**src/rtl/maze_pkg.sv**
```systemverilog
// Shared maze definitions: location geometry, move direction codes and the
// replay FSM state encoding used by the path replayer.
package maze_pkg;

  localparam int LOC_W = 8;
  localparam int CNT_W = 8;

  localparam logic [1:0] DIR_UP    = 2'b00;
  localparam logic [1:0] DIR_RIGHT = 2'b01;
  localparam logic [1:0] DIR_DOWN  = 2'b10;
  localparam logic [1:0] DIR_LEFT  = 2'b11;

  typedef enum logic [2:0] {
    ST_IDLE,
    ST_FETCH,
    ST_CAPT,
    ST_EMIT,
    ST_DONE,
    ST_ERR
  } replay_state_e;

  function automatic logic [3:0] loc_x(input logic [LOC_W-1:0] loc);
    return loc[7:4];
  endfunction

  function automatic logic [3:0] loc_y(input logic [LOC_W-1:0] loc);
    return loc[3:0];
  endfunction

endpackage

```
**src/rtl/step_decoder.sv**
```systemverilog
// Turns a pair of consecutive path cells into a move direction and flags
// whether the pair is a legal single orthogonal step (no edge wrap).
module step_decoder
  import maze_pkg::*;
(
  input  logic [LOC_W-1:0] prev_i,
  input  logic [LOC_W-1:0] cur_i,
  output logic [1:0]       dir_o,
  output logic             legal_o
);

  logic signed [4:0] dx;
  logic signed [4:0] dy;

  // NOTE: every output gets a default before the branches so no latch is inferred.
  always_comb begin
    dx      = $signed({1'b0, loc_x(cur_i)}) - $signed({1'b0, loc_x(prev_i)});
    dy      = $signed({1'b0, loc_y(cur_i)}) - $signed({1'b0, loc_y(prev_i)});
    dir_o   = DIR_UP;
    legal_o = 1'b0;
    if (dy == 5'sd0) begin
      if (dx == 5'sd1) begin
        dir_o   = DIR_RIGHT;
        legal_o = 1'b1;
      end else if (dx == -5'sd1) begin
        dir_o   = DIR_LEFT;
        legal_o = 1'b1;
      end
    end else if (dx == 5'sd0) begin
      if (dy == 5'sd1) begin
        dir_o   = DIR_DOWN;
        legal_o = 1'b1;
      end else if (dy == -5'sd1) begin
        dir_o   = DIR_UP;
        legal_o = 1'b1;
      end
    end
  end

endmodule

```
**src/rtl/path_replayer.sv**
```systemverilog
// Replays a solved maze path from the location stack, emitting one move per
// adjacent cell pair over valid/ready, counting steps and flagging bad pairs.
module path_replayer #(
  parameter int LOC_W = maze_pkg::LOC_W,
  parameter int CNT_W = maze_pkg::CNT_W
) (
  input  logic             clk,
  input  logic             rst,
  input  logic             start_i,
  input  logic             empty_i,
  input  logic [LOC_W-1:0] loc_i,
  output logic             pop_o,
  output logic             run_o,
  output logic [1:0]       dir_o,
  output logic             dir_valid_o,
  input  logic             dir_ready_i,
  output logic [CNT_W-1:0] step_cnt_o,
  output logic             busy_o,
  output logic             finish_o,
  output logic             err_o
);

  maze_pkg::replay_state_e state_q, state_d;
  logic [LOC_W-1:0] prev_q, prev_d;
  logic [LOC_W-1:0] cur_q, cur_d;
  logic [1:0]       dir_q, dir_d;
  logic [CNT_W-1:0] cnt_q, cnt_d;
  logic             first_q, first_d;

  logic [1:0] dec_dir;
  logic       dec_legal;

  step_decoder u_step_decoder (
    .prev_i  (prev_q),
    .cur_i   (loc_i),
    .dir_o   (dec_dir),
    .legal_o (dec_legal)
  );

  always_comb begin
    state_d = state_q;
    prev_d  = prev_q;
    cur_d   = cur_q;
    dir_d   = dir_q;
    cnt_d   = cnt_q;
    first_d = first_q;
    case (state_q)
      maze_pkg::ST_IDLE, maze_pkg::ST_DONE, maze_pkg::ST_ERR: begin
        if (start_i) begin
          state_d = maze_pkg::ST_FETCH;
          cnt_d   = '0;
          first_d = 1'b1;
        end
      end
      maze_pkg::ST_FETCH: begin
        state_d = empty_i ? maze_pkg::ST_DONE : maze_pkg::ST_CAPT;
      end
      maze_pkg::ST_CAPT: begin
        cur_d = loc_i;
        if (first_q) begin
          // The start cell only seeds prev; it produces no move.
          prev_d  = loc_i;
          first_d = 1'b0;
          state_d = maze_pkg::ST_FETCH;
        end else if (dec_legal) begin
          dir_d   = dec_dir;
          state_d = maze_pkg::ST_EMIT;
        end else begin
          state_d = maze_pkg::ST_ERR;
        end
      end
      maze_pkg::ST_EMIT: begin
        if (dir_ready_i) begin
          cnt_d   = (cnt_q == {CNT_W{1'b1}}) ? cnt_q : cnt_q + 1'b1;
          prev_d  = cur_q;
          state_d = maze_pkg::ST_FETCH;
        end
      end
      default: state_d = maze_pkg::ST_IDLE;
    endcase
  end

  // NOTE: sequential state uses non-blocking assignments only, so every flop samples pre-edge values.
  always_ff @(posedge clk) begin
    if (rst) begin
      state_q <= maze_pkg::ST_IDLE;
      prev_q  <= '0;
      cur_q   <= '0;
      dir_q   <= maze_pkg::DIR_UP;
      cnt_q   <= '0;
      first_q <= 1'b0;
    end else begin
      state_q <= state_d;
      prev_q  <= prev_d;
      cur_q   <= cur_d;
      dir_q   <= dir_d;
      cnt_q   <= cnt_d;
      first_q <= first_d;
    end
  end

  // Pop looks at empty_i in the same cycle so an empty stack is never popped.
  assign pop_o       = (state_q == maze_pkg::ST_FETCH) && !empty_i;
  assign busy_o      = (state_q == maze_pkg::ST_FETCH) || (state_q == maze_pkg::ST_CAPT) ||
                       (state_q == maze_pkg::ST_EMIT);
  assign run_o       = busy_o;
  assign dir_valid_o = (state_q == maze_pkg::ST_EMIT);
  assign dir_o       = dir_q;
  assign step_cnt_o  = cnt_q;
  assign finish_o    = (state_q == maze_pkg::ST_DONE);
  assign err_o       = (state_q == maze_pkg::ST_ERR);

endmodule

```
**config.mk**
```make
export PLATFORM = asap7
export DESIGN_NAME = path_replayer
export DESIGN_NICKNAME = d
export VERILOG_FILES = /design/src/rtl/maze_pkg.sv /design/src/rtl/step_decoder.sv /design/src/rtl/path_replayer.sv
export SDC_FILE = /design/constraint.sdc
export NUM_CORES = 1
export LEC_CHECK = 0
export BUFFER_PORTS_ARGS = -buffer_cell BUFx2_ASAP7_75t_R
export CORE_ASPECT_RATIO = 1.4
export CORE_UTILIZATION = 58
export CORNER = TC
export CTS_CLUSTER_DIAMETER = 8
export DETAILED_ROUTE_END_ITERATION = 10
export PLACE_DENSITY = 0.81
export SETUP_SLACK_MARGIN = 15.0
export SLEW_MARGIN = 20
export SYNTH_ARGS = -nofsm -noshare
export SYNTH_HDL_FRONTEND = slang
export SYNTH_SLANG_ARGS = --single-unit
```
**constraint.sdc**
```tcl
# times in ps, capacitances in fF
create_clock -name clk -period 440 [get_ports clk]
set_input_delay 44 -clock clk [delete_from_list [all_inputs] [get_ports clk]]
set_output_delay 44 -clock clk [all_outputs]
set_load 5 [all_outputs]
```
; ---- After elaboration in Yosys (flattened, before gate mapping)
; Index checks and enable logic that the tools add are counted.
[op_classes]
shift = 0
n_addsub = 3
order_cmp = 0
n_eq_ne = 14
mul = 0
reduce_logical = 16
n_div = 0
bitwise = 1
mux = 26
[op_table]
columns = cell, count
row1 = 8-bit 2-to-1 mux, 5
row2 = 8-bit case mux with 2 select lines, 2
row3 = 3-bit 2-to-1 mux, 5
row4 = 3-bit case mux with 4 select lines, 1
row5 = 5-bit by 1-bit equality test with 1-bit output (second input constant), 2
row6 = 5-bit by 2-bit equality test with 1-bit output (second input constant), 2
row7 = 5-bit zero test, 2
row8 = 2-bit 2-to-1 mux, 5
row9 = 4-bit by 4-bit subtractor with 5-bit output, 2
row10 = 8-bit by 1-bit adder with 8-bit output (second input constant), 1
row11 = 8-bit equality test (second input constant), 1
row12 = 1-bit 2-to-1 mux, 7
row13 = 3-bit by 2-bit equality test with 1-bit output (second input constant), 2
row14 = 3-bit equality test (second input constant), 2
row15 = 2-bit != test (second input constant), 3
row16 = 3-bit AND reduction, 2
row17 = 2-bit nonzero test, 3
row18 = 2-bit AND reduction, 2
row19 = 4-bit AND reduction, 1
row20 = 3-bit by 1-bit equality test with 1-bit output (second input constant), 1
row21 = 3-bit zero test, 1
row22 = 3-bit OR reduction, 1
row23 = 1-bit logical OR, 2
row24 = 2-bit by 1-bit != test with 1-bit output (second input constant), 1
row25 = 4 further kinds, 4
[totals]
in_bits = 13
out_inout_bits = 16
elab_cells = 66
ram_bits = 0
mem_bits_ro = 0
n_memories = 0
latchBits = 0
ff_bits = 30

; ---- Logic depth before layout (Yosys ltp)
[logic_depth]
ltp_word = 9
mapped_depth = 11

; ---- Modules after synthesis
; Synthesis repeated with hierarchy kept, for this count alone.
[unflattened]
hier_cells = 259
hier_area_um2 = 31.099
[modules_own_cells]
columns = mod, instances, cells_per_inst, seq_area_each_um2, area_each_um2
row1 = path_replayer, 1, 202, 8.748, 24.903
row2 = step_decoder, 1, 57, 0.000, 6.196

; ---- Worst setup path before layout
; No wires, ideal clock.
[synth_path]
kind = register to register
from = register prev_q[4]
to = register state_q[1]
required_ps = 422.5
setup_time_ps = 17.5
arrival_ps = 384.6
path_slack_ps = 38.0
path_buffers = 0
stages_incl_launch_ff = 11
path_cell_list = DFFHQNx1 -> OR2x2 -> MAJx2 -> MAJx2 -> INVx1 -> FAx1 -> INVx1 -> AND5x1 -> AND5x1 -> OA31x2 -> OA21x2
[synth_between]
elab_chain_cells = 8
elab_cells_between_ends = 11
classes_between = add/sub (1) / eq/ne (2) / mux (7) / reduce/logical (1)
[synth_lines]
columns = element, line
row1 = start: declaration, path_replayer.sv:24  ; logic [LOC_W-1:0] prev_q, prev_d;
row2 = start signal: assignment, path_replayer.sv:94  ; prev_q <= prev_d;
row3 = 4-bit by 4-bit subtractor with 5-bit output *, step_decoder.sv:17  ; dx = $signed({1'b0, loc_x(cur_i)}) - $signed({1'b0, loc_x(prev_i)});
row4 = 5-bit by 1-bit equality test with 1-bit output, step_decoder.sv:25  ; end else if (dx == -5'sd1) begin
row5 = 1-bit 2-to-1 mux, step_decoder.sv:25
row6 = 1-bit 2-to-1 mux, step_decoder.sv:22  ; if (dx == 5'sd1) begin
row7 = 1-bit 2-to-1 mux *, step_decoder.sv:21  ; if (dy == 5'sd0) begin
row8 = 3-bit 2-to-1 mux *, path_replayer.sv:65  ; end else if (dec_legal) begin
row9 = 3-bit 2-to-1 mux *, path_replayer.sv:60  ; if (first_q) begin
row10 = 3-bit case mux with 4 select lines *, path_replayer.sv:47  ; case (state_q)
row11 = end signal: assignment, path_replayer.sv:86  ; state_q <= maze_pkg::ST_IDLE;
row12 = end signal: assignment, path_replayer.sv:93  ; state_q <= state_d;
row13 = end: declaration, path_replayer.sv:23  ; maze_pkg::replay_state_e state_q, state_d;
; Every way passes the cells marked *; elsewhere a longest branch is shown, timed or not.
; A chain may end at the register's enable or synchronous reset.

; ---- Worst setup path in the final report
[layout_path]
from = register prev_q[4]
to = register dir_q[1], in the netlist dir_o[1]
[layout_between]
elab_chain_cells = 6
elab_cells_between_ends = 13
classes_between = add/sub (1) / eq/ne (2) / mux (8) / reduce/logical (2)
[layout_lines]
columns = element, line
row1 = 4-bit by 4-bit subtractor with 5-bit output *, step_decoder.sv:17
row2 = 5-bit by 1-bit equality test with 1-bit output, step_decoder.sv:25
row3 = 1-bit 2-to-1 mux, step_decoder.sv:25
row4 = 1-bit 2-to-1 mux, step_decoder.sv:22
row5 = 1-bit 2-to-1 mux, step_decoder.sv:21
row6 = 3-bit AND reduction (no line), n/a
row7 = end signal: assignment, path_replayer.sv:89  ; dir_q <= maze_pkg::DIR_UP;
row8 = end signal: assignment, path_replayer.sv:96  ; dir_q <= dir_d;
row9 = end: declaration, path_replayer.sv:26  ; logic [1:0] dir_q, dir_d;
; Marks and branches as above.

==> qor.csv <==
stage,metric,value,unit
setup_path,r2r worst-path depth,10,
grt,Total GRT Usage,0.0837,
floorplan,DIE AREA,82.4,um^2
route,post-route antenna net violation count,0,
cts,CTS tree,done,
cells_and_area,Final #Nets,272,
cts,Clock transition at path regs,30,ps
floorplan,I/O pins,29,
worst_hold_path,cell depth of the worst hold path,2,
sta,Slew headroom,0.543,
logic_synthesis,most used flip-flop cell after synthesis,DFFHQNx1,
grt,vias in the first global route,2069,
flow_run,maxcap violations,0,
cells_and_area,Fillers,264,
cts,hold_buf cts,0,
setup_path,critical path required time,479,ps
setup_path,"Arr. time, crit path",451,ps
sta,Slew Limit Fails,0,
route,M2 wire length,169,um
grt,largest net degree at the start of global routing,26,
setup_path,Crit Path Max Fanout,4,
grt,gr ovfl total,0,
sta,worst slew pin tran,146,ps
pwr,VDD IR max,3900,uV
cells_and_area,Area Overhead vs Synth,13.8,%
setup_path,type of destination of the critical path,flip-flop,
cells_and_area,share of layout cells above drive strength 1,0.397,
run_status,status,"complete, no violations",
sta,Final Hold Vio Count,0,
logic_synthesis,Post-Syn Area,28.9,um^2
cts,CTS sink cnt,30,
worst_hold_path,min-delay worst type,primary input to flip-flop,
floorplan,die width,7.97,um
logic_synthesis,Mapped Nets,247,
route,via count,2015,
cells_and_area,most frequent cells in the layout,"BUFx2, NAND2x1, DFFHQNx1, INVx1, OA211x2",
cells_and_area,"commonest non-fill, non-tap cell in the layout",BUFx2,
floorplan,Initial Util,0.606,
setup_path,RR Endpoint,dir_o[1],
route,post-DR wirelength/cell,1.68,um
sta,RSZ-0062 raised after global routing,no,
route,M4 wire length,41,um
setup_path,r2r setup slk,28,ps
placed_design,"worst slack, placed",18.5,ps
cells_and_area,Diodes inserted,0,
floorplan,core area,47.7,um^2
grt,first-pass GRT wire length,880,um
route,drt first pass iters,3,
pwr,P_leak,28.6,nW
route,DR vias/cell,6.36,
sta,setup tns final,0,ps
cts,clock root buffer master,BUFx2,
cts,Bufs on Longest Clock Path,2,
route,routed wire length,533,um
sta,fmax,2430,MHz
cells_and_area,post-route insts no fill,317,
worst_hold_path,hold_sp,rst,
floorplan,row cnt,30,
sta,Final WS setup,28.2,ps
sta,skew final,4.44,ps
pwr,Power Density,7190,nW/um^2
placed_design,Inst Count DP,307,
cts,CTS H-tree lvls,2,
logic_synthesis,Cells after Synth,231,
logic_synthesis,post-synth cell types,37,
pwr,Tot Pwr,0.000237,W
worst_hold_path,Hold EP,step_cnt_o[6],
logic_synthesis,fraction of registers with async set/reset,0,
placed_design,Post-DP HPWL,400,um
sta,# setup viols final,0,
logic_synthesis,register area share after synthesis,0.303,
setup_path,Crit Reg-Reg Startpoint,prev_q[4],
cts,worst skew pair latency,50,ps
cts,Num CTS Buffers,5,
logic_synthesis,syn_area_per_cell,0.125,um^2
placed_design,Port Buffers,28,
setup_path,crit path kind,flip-flop to flip-flop,
placed_design,placer congestion estimate,0.540,
sta,fin crit share,0.936,
floorplan,overall die height,10.4,um
route,M3 routed WL,301,um
logic_synthesis,Yosys warnings,1,
route,DR iter-0 viols,47,
setup_path,Setup crit start kind,flip-flop,
sta,fin crit period,412,ps
route,DRC,0,
logic_synthesis,flip-flop and latch count after synthesis,30,
==> state kept, by name (all words and copies together), names as in the netlist <==
register	cells
cur_q	8
prev_q	8
step_cnt_o	8
state_q	3
dir_o	2
first_q	1
==> how the worst max path moves through the flow <==
stage | from | end | slack [ps] | cells past startpoint
after global placement | loc_i[4] | dir_o[1] | 25 | 11
after CTS | prev_q[4] | state_q[1] | 20 | 10
final | prev_q[4] | dir_o[1] | 28 | 10
after floorplan | prev_q[4] | state_q[1] | 38 | 10
after global routing | prev_q[4] | dir_o[1] | 15 | 10
after detailed placement | loc_i[4] | dir_o[1] | 19 | 11
==> cell families after synthesis <==
logic type,after synthesis,synth area share
adders and majority gates,6,0.0348
buffers and inverters,43,0.0883
DFF,30,0.303
and+or+nand+nor,74,0.244
xor gates and xnor gates,12,0.0676
AOI/OAI and AO/OA,66,0.263
==> routing by layer <==
layer,global-route usage,share of wire
M5,0.0300,0.038
M6,0,0
M3,0.194,0.56
M7,0,0
M2,0.144,0.32
M4,0.0316,0.077
==> Yosys cell counts (4+ instances only) <==
cell type	count	share of area
OR4x1	6	0.021
OA21x2	13	0.046
INVx1	28	0.042
XNOR2x2	4	0.022
NAND2x1	31	0.094
NOR2x1	5	0.015
AND2x2	6	0.018
AOI21x1	8	0.032
OAI21x1	5	0.020
OA211x2	19	0.077
OR3x1	7	0.021
XOR2x2	6	0.033
OR2x2	5	0.015
DFFHQNx1	30	0.30
BUFx2	10	0.025
AO21x1	13	0.039
==> final cells by class <==
cell class | count | area (um^2) | share of cell area
clock buffers | 8 | 0.758 | 0.0230
inverters | 29 | 1.30 | 0.0395
multi-input cells | 158 | 17.9 | 0.546
flip-flops and latches | 30 | 8.75 | 0.266
well taps | 60 | 1.75 | 0.0532
repair buffers | 32 | 2.39 | 0.0727
==> report_power, final <==
group,total [W],switching [W],internal [W],leakage [nW]
Combinational,0.0000812,0.0000452,0.0000359,21.1
Clock,0.0000551,0.0000278,0.0000273,0.853
Sequential,0.000100,0.00000797,0.0000923,6.63
Total,0.000237,0.0000810,0.000156,28.6
==> critical path, stage by stage (launching register included) <==
cell,delay (ps)
DFFHQNx1,63
OR2x2,32
MAJx2,29
MAJx2,27
INVx1,13
FAx1,62
INVx1,22
AND5x1,45
AND5x2,50
OA31x2,34
OA221x2,22
==> metrics by stage <==
step	hold WS, ps	area, um^2	utilization
floorplan	57.8	28.9	-
global placement	70.5	31.6	0.663
detailed placement	70.0	31.6	0.663
CTS	17.5	32.4	0.679
global route	16.0	32.9	0.690
finish	18.8	32.9	0.690
==> timing repair <==
action	in CTS	in global routing
gates resized for setup	0	2
setup buffers	0	2
endpoints found under the setup margin	0	2
Power figures use the tool's default switching activity.
